==> config.mk <==
export PLATFORM = asap7
export DESIGN_NAME = vend_sequencer
export DESIGN_NICKNAME = d
export VERILOG_FILES = /design/src/rtl/vend_pkg.sv /design/src/rtl/pulse_timer.sv /design/src/rtl/vend_sequencer.sv
export SDC_FILE = /design/constraint.sdc
export NUM_CORES = 1
export LEC_CHECK = 0
export BUFFER_PORTS_ARGS = -buffer_cell BUFx3_ASAP7_75t_R
export CAP_MARGIN = 40
export CORE_MARGIN = 1.2
export CORE_UTILIZATION = 53
export CORNER = WC
export DETAILED_ROUTE_END_ITERATION = 12
export PLACE_DENSITY_LB_ADDON = 0.15
export REMOVE_ABC_BUFFERS = 1
export SETUP_SLACK_MARGIN = 15.0
export SYNTH_ARGS = -nofsm -noshare
export SYNTH_HDL_FRONTEND = slang
export SYNTH_HIERARCHICAL = 1
export SYNTH_MINIMUM_KEEP_SIZE = 0
export SYNTH_SLANG_ARGS = --single-unit
==> constraint.sdc <==
# times in ps, capacitances in fF
create_clock -name sclk -period 920 [get_ports sclk]
set_input_delay 184 -clock sclk [delete_from_list [all_inputs] [get_ports sclk]]
set_output_delay 184 -clock sclk [all_outputs]
set_load 1 [all_outputs]
==> src/rtl/vend_pkg.sv <==
// -----------------------------------------------------------------------------
// vend_pkg
// Shared definitions for the cola vending credit-and-dispense controller:
// FSM state encoding, credit register width, coin values and timer width.
// -----------------------------------------------------------------------------
package vend_pkg;

  // Credit is kept in 0.5-yuan units; PRICE + 2 <= 14 always fits.
  localparam int CREDIT_W = 4;

  // Pulse/gap timer width; 2^26 cycles is ~1.3 s at 50 MHz.
  localparam int TIMER_W = 26;

  // Coin values in 0.5-yuan units.
  localparam logic [CREDIT_W-1:0] HALF = CREDIT_W'(1);
  localparam logic [CREDIT_W-1:0] ONE  = CREDIT_W'(2);

  typedef enum logic [1:0] {
    IDLE   = 2'd0,  // collecting coins
    VEND   = 2'd1,  // po_cola high
    CHANGE = 2'd2,  // po_money high, one 0.5-yuan coin returned
    GAP    = 2'd3   // all actuators low between pulses
  } state_t;

endpackage

==> src/rtl/pulse_timer.sv <==
// -----------------------------------------------------------------------------
// pulse_timer
// Loadable down-counter shared by the VEND, CHANGE and GAP phases.
// A load of length L makes 'done' pulse for one cycle L cycles later, so a
// state entered on the load edge lasts exactly L cycles if the FSM leaves it
// on the edge where 'done' is seen. A load takes priority over a pending done.
//
// Ports:
//   sclk  - system clock
//   rst_n - asynchronous active-low reset
//   load  - restart the count with 'len' (len >= 1)
//   len   - interval length in sclk cycles
//   done  - one-cycle pulse when the count reaches zero
// -----------------------------------------------------------------------------
module pulse_timer
  import vend_pkg::*;
(
  input  logic               sclk,
  input  logic               rst_n,
  input  logic               load,
  input  logic [TIMER_W-1:0] len,
  output logic               done
);

  logic [TIMER_W-1:0] count;
  logic               running;

  assign done = running && (count == '0);

  // NOTE: sequential state uses non-blocking assignments and is cleared by the
  // asynchronous reset so every register leaves reset in a known value.
  always_ff @(posedge sclk or negedge rst_n) begin
    if (!rst_n) begin
      count   <= '0;
      running <= 1'b0;
    end else if (load) begin
      count   <= len - TIMER_W'(1);
      running <= 1'b1;
    end else if (running) begin
      if (count == '0) begin
        running <= 1'b0;
      end else begin
        count <= count - TIMER_W'(1);
      end
    end
  end

endmodule

==> src/rtl/vend_sequencer.sv <==
// -----------------------------------------------------------------------------
// vend_sequencer
// Credit-and-dispense controller for the cola vending machine. Accumulates
// credit from coin pulses, drives a timed dispense pulse when the price is
// reached, then returns any remaining credit as a train of timed change
// pulses (one 0.5-yuan coin each). Every pulse is followed by an idle gap.
//
// Parameters:
//   PRICE     - cola price in 0.5-yuan units (1..12)
//   PULSE_CYC - actuator pulse length in sclk cycles (>= 1)
//   GAP_CYC   - idle gap after each pulse in sclk cycles (>= 1)
//
// Ports:
//   sclk        - system clock
//   rst_n       - asynchronous active-low reset
//   coin_half   - one-cycle pulse, 0.5 yuan inserted
//   coin_one    - one-cycle pulse, 1.0 yuan inserted
//   cancel      - one-cycle pulse, refund request
//   po_cola     - dispense actuator
//   po_money    - change actuator, one 0.5-yuan coin per pulse
//   coin_reject - one-cycle pulse after a coin arrives while busy
//   credit      - current credit in 0.5-yuan units
//   busy        - high whenever the FSM is not in IDLE
// -----------------------------------------------------------------------------
module vend_sequencer
  import vend_pkg::*;
#(
  parameter int PRICE     = 5,
  parameter int PULSE_CYC = 5_000_000,
  parameter int GAP_CYC   = 5_000_000
) (
  input  logic                sclk,
  input  logic                rst_n,
  input  logic                coin_half,
  input  logic                coin_one,
  input  logic                cancel,
  output logic                po_cola,
  output logic                po_money,
  output logic                coin_reject,
  output logic [CREDIT_W-1:0] credit,
  output logic                busy
);

  localparam logic [CREDIT_W:0]   PRICE_W   = (CREDIT_W+1)'(PRICE);
  localparam logic [CREDIT_W:0]   UNIT_W    = (CREDIT_W+1)'(1);
  localparam logic [CREDIT_W-1:0] UNIT      = CREDIT_W'(1);
  localparam logic [TIMER_W-1:0]  PULSE_LEN = TIMER_W'(PULSE_CYC);
  localparam logic [TIMER_W-1:0]  GAP_LEN   = TIMER_W'(GAP_CYC);

  state_t             state;
  logic [CREDIT_W:0]  add;
  logic [CREDIT_W:0]  sum;
  logic               vend_now;
  logic               refund_now;
  logic               timer_load;
  logic [TIMER_W-1:0] timer_len;
  logic               timer_done;

  // One extra bit on the sum: credit + 3 can exceed 4 bits before the
  // price is subtracted.
  // NOTE: every always_comb output gets a default first so no path leaves it
  // unassigned and no latch is inferred.
  always_comb begin
    add = '0;
    if (coin_half) add = add + {1'b0, HALF};
    if (coin_one)  add = add + {1'b0, ONE};
    sum        = {1'b0, credit} + add;
    vend_now   = (sum >= PRICE_W);
    refund_now = cancel && (sum != '0);
  end

  // The timer is (re)loaded on the same edge that enters a timed state, so
  // its done pulse lines up with the edge that must leave that state.
  always_comb begin
    timer_load = 1'b0;
    timer_len  = PULSE_LEN;
    unique case (state)
      IDLE: begin
        timer_load = vend_now || refund_now;
      end
      VEND, CHANGE: begin
        timer_load = timer_done;
        timer_len  = GAP_LEN;
      end
      GAP: begin
        timer_load = timer_done && (credit != '0);
      end
      default: ;
    endcase
  end

  pulse_timer u_pulse_timer (
    .sclk  (sclk),
    .rst_n (rst_n),
    .load  (timer_load),
    .len   (timer_len),
    .done  (timer_done)
  );

  always_ff @(posedge sclk or negedge rst_n) begin
    if (!rst_n) begin
      state       <= IDLE;
      credit      <= '0;
      po_cola     <= 1'b0;
      po_money    <= 1'b0;
      coin_reject <= 1'b0;
      busy        <= 1'b0;
    end else begin
      // Coins arriving outside IDLE are refused; two at once give one reject.
      coin_reject <= (state != IDLE) && (coin_half || coin_one);

      unique case (state)
        IDLE: begin
          if (vend_now) begin
            state   <= VEND;
            credit  <= CREDIT_W'(sum - PRICE_W);
            po_cola <= 1'b1;
            busy    <= 1'b1;
          end else if (refund_now) begin
            state    <= CHANGE;
            credit   <= CREDIT_W'(sum - UNIT_W);
            po_money <= 1'b1;
            busy     <= 1'b1;
          end else begin
            credit <= sum[CREDIT_W-1:0];
          end
        end

        VEND, CHANGE: begin
          if (timer_done) begin
            state    <= GAP;
            po_cola  <= 1'b0;
            po_money <= 1'b0;
          end
        end

        GAP: begin
          if (timer_done) begin
            if (credit != '0) begin
              // Each change pulse hands back one 0.5-yuan coin.
              state    <= CHANGE;
              credit   <= credit - UNIT;
              po_money <= 1'b1;
            end else begin
              state <= IDLE;
              busy  <= 1'b0;
            end
          end
        end

        default: state <= IDLE;
      endcase
    end
  end

endmodule

-- Word-level counts from Yosys, hierarchy flattened
Index checks and enable logic that the tools add are counted.
- $add $sub $neg: 6
- order comparisons: 1
- equality and inequality tests: 12
- muxes and demuxes: 32
- reduce and logical (&&, ||, !) cells: 21
- operators by type and width (cell ; number):
    26-bit two-way mux ; 3
    26-bit logical NOT ; 1
    26-bit by 1-bit subtractor with 26-bit output, second input constant ; 1
    4-bit two-way mux ; 4
    2-bit != test, second input constant ; 8
    1-bit two-way mux ; 13
    2-bit two-way mux ; 5
    3-bit AND reduction ; 3
    4-bit case mux with 2 select lines ; 1
    2-bit nonzero test ; 4
    4-bit by 1-bit subtractor with 4-bit output, second input constant ; 2
    1-bit case mux with 3 select lines ; 2
    2-bit case mux with 3 select lines ; 1
    4-bit by 5-bit adder with 5-bit output ; 1
    5-bit by 2-bit adder with 5-bit output, second input constant ; 1
    5-bit by 3-bit greater-or-equal comparator with 1-bit output, second input constant ; 1
    5-bit two-way mux ; 1
    5-bit AND reduction ; 1
    5-bit nonzero test ; 1
    2-bit == test, second input constant ; 2
    1-bit logical AND ; 4
    1-bit case mux with 2 select lines ; 2
    4-bit AND reduction ; 1
    4-bit nonzero test ; 1
    7 further kinds ; 8
- register bits after elaboration: 37
- logic and storage cells: 80

-- Longest topological paths before layout
Gate-level depths: netlist of the first run.
- depth after elaboration: 10
- mapped depth: 17
- mapped depth without buffers: 13

-- By module
The synthesis of the first run kept the hierarchy.
- modules (own cells, without submodules) (module ; times used ; cells each ; area each (µm²) ; seq. area each (µm²)):
    pulse_timer ; 1 ; 306 ; 37.602 ; 10.235
    vend_sequencer ; 1 ; 87 ; 11.095 ; 3.791

-- Least setup slack after synthesis of the first run
No wires, ideal clock.
- path kind: input -> register
- start: in coin_one
- end: reg u_pulse_timer.count[25]
- setup time: 36.2 ps
- arrival: 969.1 ps
- required time: 883.8 ps
- setup slack: -85.3 ps
- stages: 16
- cell sequence: INVx1 > FAx1 > OR5x1 > AO221x2 > OA211x2 > BUFx2 > BUFx12f > INVx3 > BUFx3 > BUFx2 > NAND2x1 > OA21x2 > OR3x1 > OR3x1 > NAND3x1 > AND4x1
- longest elaborated chain between the ends: 8
- ends and longest elaborated chain (what ; line ; text):
    start, declared ; vend_sequencer.sv:35 ; input logic coin_one,
    5-bit two-way mux * ; vend_sequencer.sv:66 ; if (coin_one) add = add + {1'b0, ONE};
    4-bit by 5-bit adder with 5-bit output * ; vend_sequencer.sv:67 ; sum = {1'b0, credit} + add;
    parallel branches: the longest is 2 deep, another holds 5-bit by 3-bit greater-or-equal comparator with 1-bit output ; n/a ;
    1-bit logical OR * ; vend_sequencer.sv:79 ; timer_load = vend_now || refund_now;
    1-bit case mux with 3 select lines * ; vend_sequencer.sv:77 ; unique case (state)
    net timer_load ; vend_sequencer.sv:55 ; logic timer_load;
    2-bit != test (no source line) or 2-bit nonzero test (tied branches) ; n/a ;
    2-bit AND reduction (no source line) ; n/a ;
    end signal, assigned ; pulse_timer.sv:37 ; count <= len - TIMER_W'(1);
    end signal, assigned ; pulse_timer.sv:43 ; count <= count - TIMER_W'(1);
    end, declared ; pulse_timer.sv:25 ; logic [TIMER_W-1:0] count;
Mark *: on every way through the listed nets, which the timed path passes.
A chain may end at the register's enable or synchronous reset.

-- Worst setup path in the final report of the first run
- start: reg credit[1]
- end: reg u_pulse_timer.count[23]
- longest elaborated chain between the ends: 7
- ends and longest elaborated chain (what ; line ; text):
    start, declared ; vend_sequencer.sv:40 ; output logic [CREDIT_W-1:0] credit,
    start signal, assigned ; vend_sequencer.sv:116 ; credit <= CREDIT_W'(sum - PRICE_W);
    start signal, assigned ; vend_sequencer.sv:121 ; credit <= CREDIT_W'(sum - UNIT_W);
    start signal, assigned ; vend_sequencer.sv:125 ; credit <= sum[CREDIT_W-1:0];
    parallel branches: the longest is 4 deep, another holds 4-bit by 5-bit adder with 5-bit output ; n/a ;
    1-bit case mux with 3 select lines * ; vend_sequencer.sv:77 ;
    2-bit != test (no source line) or 2-bit nonzero test (tied branches) ; n/a ;
    2-bit AND reduction (no source line) ; n/a ;
Mark *: on every way between the ends.

==> results of run 1 <==
[critical path, stage by stage (launching register included)]
cell	delay [ps]
DFFASRHQNx1	137
FAx1	130
OR5x1	89
AO221x2	58
OA211x2	65
BUFx6f	39
OR3x1	48
AO221x1	61
OR5x1	105
OA211x2	64
INVx1	13
OA211x2	37
[power by group through the flow]
stage / Clock (mW) / Combinational [mW] / Sequential [mW]
after floorplan: 0 / 0.0408 / 0.0488
after global placement: 0 / 0.0509 / 0.0499
after detailed placement: 0 / 0.0513 / 0.0500
after CTS: 0.0212 / 0.0515 / 0.0490
after global routing: 0.0223 / 0.0545 / 0.0496
final: 0.0209 / 0.0518 / 0.0491
[kinds of logic (layout without fill, tap and decap cells)]
group           count (synthesis)  after routing
buf+inv                        65            111
xor+xnor                       14             14
flops                          37             37
other cells                     3            104
simple gates                  161            161
compound gates                112            112
fa+ha+maj                       1              1
[layer usage]
metal	vias up	global-route usage (%)	routed length, um
M1	1576	-	-
M2	2207	19.46	366
M4	22	1.486	75
M5	0	1.616	17
M3	195	18.32	515
M6	0	0	0
M7	-	0	0
[stage by stage]
step                hold WS [ps]  setup TNS [ps]  total power, mW
floorplan                  84.63           -6529          0.08963
global placement           88.56          -44.41           0.1008
detailed placement         88.67          -131.1           0.1013
CTS                        88.25               0           0.1217
global route               91.40               0           0.1265
finish                     88.67               0           0.1217
[state kept, by name (all words and copies together), names as in the netlist]
signal	cells
coin_reject	1
po_cola	1
credit	4
busy	1
state	2
u_pulse_timer/count	26
po_money	1
u_pulse_timer/running	1
[path summary, 6_finish.rpt]
check / endpoint / slack (ps) / start
max: u_pulse_timer/count[23] / 42 / credit[1]
min: u_pulse_timer/count[1] / 89 / u_pulse_timer/count[1]
max reg2reg: u_pulse_timer/count[23] / 42 / credit[1]
min reg2reg: u_pulse_timer/count[1] / 89 / u_pulse_timer/count[1]
max in group asynchronous: u_pulse_timer/count[21] / 752 / rst_n
min in group asynchronous: u_pulse_timer/count[11] / 121 / rst_n
[layout make-up]
cell class / instances / area (sq um) / share of cell area [%]
multi-input cells: 288 / 30.43 / 51.81
inverters: 38 / 1.735 / 2.954
clock buffers: 7 / 0.6124 / 1.043
flip-flops and latches: 37 / 14.03 / 23.88
clock inverters: 1 / 0.07290 / 0.1241
repair buffers: 65 / 5.322 / 9.062
tie cells: 104 / 4.549 / 7.746
well taps: 68 / 1.983 / 3.376
[placed cells by master (no fill, tap or decap), types with 2 or more instances in the layout]
cell,count
OA211x2,16
AOI211x1,6
OR5x1,4
TIELOx1,47
OAI22x1,3
NOR2x1,22
OR2x2,13
BUFx2,49
AO21x1,36
XNOR2x2,8
XOR2x2,4
AOI21x1,10
NAND2x1,30
OR3x1,25
DFFASRHQNx1,37
OAI21x1,8
INVx1,34
BUFx3,17
OA21x2,18
AND2x2,14
INVx2,3
AO211x2,2
AO32x1,4
OR4x1,20
TIEHIx1,57
INVx3,2
BUFx6f,4
XNOR2x1,2
NAND3x1,5
AND5x1,3
AND3x1,12
AND4x1,11
AO22x1,5
==> flow_summary.ini, run 1 <==
[critical_path]
crit_required_ps = 973
path_class = register to register
reg2reg_depth = 11
arrival_ps = 931
start_kind = register
cp-end-kind = register
cp_max_fo = 8

[routing]
drcViolationCount = 0
drtIter0Drc = 60
wl_per_cell_um = 1.604
wirelength_um = 975
drt_first_pass_iters = 4
num_vias = 4000
ant_nets = 0
via_per_inst = 6.579

[grt]
grt_max_degree = 38
grt_pass1_vias = 3680
track_usage_pct = 8.509
grt_pass1_wl_um = 1682
gr-total-overflow = 0

[clock_tree]
cts_buffers = 5
cts_root_buffer = BUFx2
clk_pin_slew_ps = 56
cts_tree = done
clock_latency_ps = 80
post_cts_resized = 0
postCtsSetupRepairBufs = 0
hold_buffers = 0
clock_sinks = 37
htreeDepth = 2
clockBufferDepth = 2

[finish]
finish.net_count = 545
post-route-util_pct = 67.31
fillers = 494
layout.cells.non_filler = 608
areaGrowthSynthToFinish_pct = 20.60
diodes = 0
drive_gt1_share_pct = 28.89
fin_area_sq_um = 58.73

[min_path]
hold_path_class = register to register
hold_path_depth = 1

[floorplanning]
start_util_pct = 55.82
die_h_um = 11.99
dieArea_sq_um = 143.6
core_area_sq_um = 87.25
io_pins = 13
die_w_um = 11.99
row_count = 34

[timing]
tightest_slew_ps = 172.3
fmax_mhz = 1139
skew_ps = 8.524
maxSlewViolCount = 0
max-slew-margin-rel_pct = 46.17
setup_slack_ps = 42.06
rsz0062_at_grt = false
period_share_pct = 95.43
timing.final.hold_violations = 0
final-setup-viol-count = 0
timing.final.crit_period_ps = 877.9

[logic_synthesis]
seq_area_frac_synth_pct = 28.80
synthAdderAreaFrac_pct = 0.4192
yosysWarnings = 33
synthTopCellsByArea = DFFASRHQNx1, AO21x1, NAND2x1, OR3x1, OR4x1
async_reset_ff_share_pct = 100.0
synth_comb_area_leader = simple AND/OR/NAND/NOR gates
synth_seq_cells = 37
synth_cells = 393
synth.cell_area_sq_um = 48.70
post_synth.cell_area_avg_sq_um = 0.1239
ys_top_cells_by_count = DFFASRHQNx1, AO21x1, INVx1
yosys.area_share.simple_pct = 31.29
synthFlopType = DFFASRHQNx1
yosysMostFrequentCell = DFFASRHQNx1
synth_top_area_cell = DFFASRHQNx1
synth_compound_area_share_pct = 26.11
synth_top_area_share_pct = 28.80
synth_cell_types = 41
synthXorXnorAreaFrac_pct = 4.671

[pwr]
p_clk_share_pct = 17.2
comb_power_share_pct = 42.5
power_frac_seq_pct = 40.3
p_int_uw = 76.25
netSwitchingPower_uw = 44.90
power-per-cell-area_nw_per_um2 = 2073
irDropWorstVdd_v = 0.0006691
p_sw_share_pct = 36.88
leakage_nw = 593.0

[placed_design]
hpwl_um = 766.3
pre_cts_slack_ps = -24.50
placed_area_sq_um = 58.04
gp_congestion = 0.5581
dp_cells = 600
numPortBuffers = 12

[job]
drv_cap = 0

[run_status]
status = complete, no violations
Note: power is estimated with default switching activity, not from simulation.
==> run 2: changes to the inputs <==
--- a/config.mk
+++ b/config.mk
@@ -14,6 +14,7 @@
 export PLACE_DENSITY_LB_ADDON = 0.15
 export REMOVE_ABC_BUFFERS = 1
 export SETUP_SLACK_MARGIN = 15.0
+export SLEW_MARGIN = 25
 export SYNTH_ARGS = -nofsm -noshare
 export SYNTH_HDL_FRONTEND = slang
 export SYNTH_HIERARCHICAL = 1
==> constraint.sdc (replaced) <==
# times in ps, capacitances in fF
create_clock -name sclk -period 790 [get_ports sclk]
set_input_delay 158 -clock sclk [delete_from_list [all_inputs] [get_ports sclk]]
set_output_delay 158 -clock sclk [all_outputs]
set_load 1 [all_outputs]
==> run 2 against run 1 <==
- die area unchanged
- critical path type unchanged
- count of clock-buffer cells in the layout unchanged
- design area increased by 7.4%
- via count increased by 2.6%
- clock skew increased by 1.6 ps
- worst setup slack got worse by 110 ps
- maximum frequency increased by 2.2%
- cell count increased by 8.9%
- the flow now finishes with violations (setup timing)
- worst hold slack improved by 5.0 ps
- largest power group unchanged
==> flow_summary.ini, run 2 (same netlist as run 1, synthesis figures left out) <==
[timing]
timing.final.hold_violations = 0
rsz0062_at_grt = true
maxSlewViolCount = 0
final-setup-viol-count = 26
skew_ps = 10.12
fmax_mhz = 1164
max-slew-margin-rel_pct = 45.47
timing.final.crit_period_ps = 859.4
whs_ps = 93.69
period_share_pct = 108.8
tightest_slew_ps = 174.5
setup_slack_ps = -69.39

[finish]
layout_commonest_cell = BUFx2
areaGrowthSynthToFinish_pct = 29.52
diodes = 0
fillers = 498
drive_gt1_share_pct = 35.69
finish.net_count = 599
final_cell_mix = BUFx2, TIEHIx1, TIELOx1
largest_register = u_pulse_timer/count
layout.cells.non_filler = 662
top_regs = u_pulse_timer/count x26, credit x4, state x2
largest_reg_flops = 26

[pwr]
comb_power_share_pct = 49.1
leakage_nw = 670.0
p_int_uw = 100.4
netSwitchingPower_uw = 55.95
p_sw_share_pct = 35.63
p_clk_share_pct = 18.4
power_frac_seq_pct = 32.4
irDropWorstVdd_v = 0.0009393
power-per-cell-area_nw_per_um2 = 2490

[critical_path]
worstPathCellList = INVx2 -> NAND2x1 -> FAx1 -> OR5x1 -> AO221x2 -> OA211x2 -> BUFx6f -> AO21x1 -> AO221x1 -> OR5x1 -> OA211x2 -> INVx1 -> OA211x2
crit_required_ps = 846
cp-startpoint = credit[0]
cp_max_fo = 7
cpMaxStageDelayCell = DFFASRHQNx1
r2r-start = credit[0]
arrival_ps = 916
path_class = register to register
reg2reg_slack_ps = -69
reg2reg_depth = 13
cp-end-kind = register
cp_common_cell = OA211x2
reg2reg_to = u_pulse_timer/count[16]
start_kind = register
critPathMaxStageDelay_ps = 112

[floorplanning]
dieArea_sq_um = 143.6
row_count = 34
die_h_um = 11.99
die_w_um = 11.99
start_util_pct = 55.82
core_area_sq_um = 87.25
io_pins = 13

[clock_tree]
clock_sinks = 37
clk_pin_slew_ps = 61
clockBufferDepth = 2
clock_latency_ps = 82
cts_buffers = 5
htreeDepth = 2
cts_tree = done
cts_root_buffer = BUFx2

[routing]
wirelength_um = 1017
drcViolationCount = 0
drt_first_pass_iters = 3
num_vias = 4105
ant_nets = 0
wl_per_cell_um = 1.536
via_per_inst = 6.201
drtIter0Drc = 74

[job]
drv_cap = 0

[placed_design]
hpwl_um = 819
gp_congestion = 0.5764
numPortBuffers = 12
dp_cells = 650

[grt]
track_usage_pct = 8.586
grt_pass1_vias = 3773
grt_pass1_wl_um = 1680
gr-total-overflow = 0
grt_max_degree = 38

[min_path]
hold_path_class = input port to asynchronous set/reset pin

[run_status]
violations = setup timing
status = finished, violations left
-- run 2: cell count changes in the layout (fill, tap and decap cells not counted), sizes merged --
cell,delta
BUF,+54
-- run 2: metrics by stage --
step / util (%) / area, sq um / total power, mW / TNS (ps) / worst slack (ps)
after floorplan: - / 50.72 / 0.1043 / -9575 / -432.5
after CTS: 71.96 / 62.78 / 0.1565 / -1181 / -67.57
after detailed placement: 70.82 / 61.79 / 0.1280 / -2630 / -119.6
final: 72.29 / 63.07 / 0.1570 / -1178 / -69.39
after global placement: 70.82 / 61.79 / 0.1273 / -2444 / -112.0
after global routing: 72.29 / 63.07 / 0.1626 / -1741 / -89.41
-- run 2: routing by layer --
| layer | vias up | wire length, um | track usage [%] |
|---|---|---|---|
| M7 | - | 0 | 0 |
| M6 | 0 | 0 | 0 |
| M5 | 0 | 16 | 1.560 |
| M4 | 14 | 75 | 1.324 |
| M3 | 186 | 530 | 18.51 |
| M2 | 2221 | 394 | 19.85 |
| M1 | 1684 | - | - |
-- run 2: worst max-delay path by stage --
stage / end / cells past startpoint / slack, ps
CTS: u_pulse_timer/count[12] / 14 / -68
finish: u_pulse_timer/count[16] / 13 / -69
global placement: u_pulse_timer/count[15] / 13 / -112
floorplan: u_pulse_timer/count[16] / 12 / -432
detailed placement: u_pulse_timer/count[21] / 13 / -120
global route: u_pulse_timer/count[10] / 15 / -89
-- run 2: area by class of cell --
class	count	area, sq um	share of cell area [%]
inverter	38	1.750	2.774
multi-input combinational	288	30.49	48.34
tap	68	1.983	3.144
timing repair buffer	119	9.433	14.96
sequential	37	14.03	22.24
tie	104	4.549	7.212
clock inverter	1	0.1021	0.1618
clock buffer	7	0.7436	1.179
-- run 2: what timing repair did --
item                       4_1_cts  5_1_grt
setup endpoints to repair       26       27
gates cloned                     0        0
resized for setup                5        2
hold endpoints to repair         0        0
setup buffers                    1        3
pin swaps                       16        9
hold buffers                     0        0
-- run 2: power groups by stage --
stage               Combinational (mW)  Clock [mW]  Sequential [mW]
global placement                0.0753           0           0.0520
CTS                             0.0764      0.0291           0.0510
floorplan                       0.0475           0           0.0568
finish                          0.0772      0.0289           0.0509
global route                    0.0807      0.0305           0.0514
detailed placement              0.0760           0           0.0520
-- run 2: worst max-delay path, delay by kind of cell, from the launching register on --
family,cells,cell delay [ps]
compound gates,6,323
simple gates,3,215
buf+inv,3,74
flops,1,112
fa+ha+maj,1,105
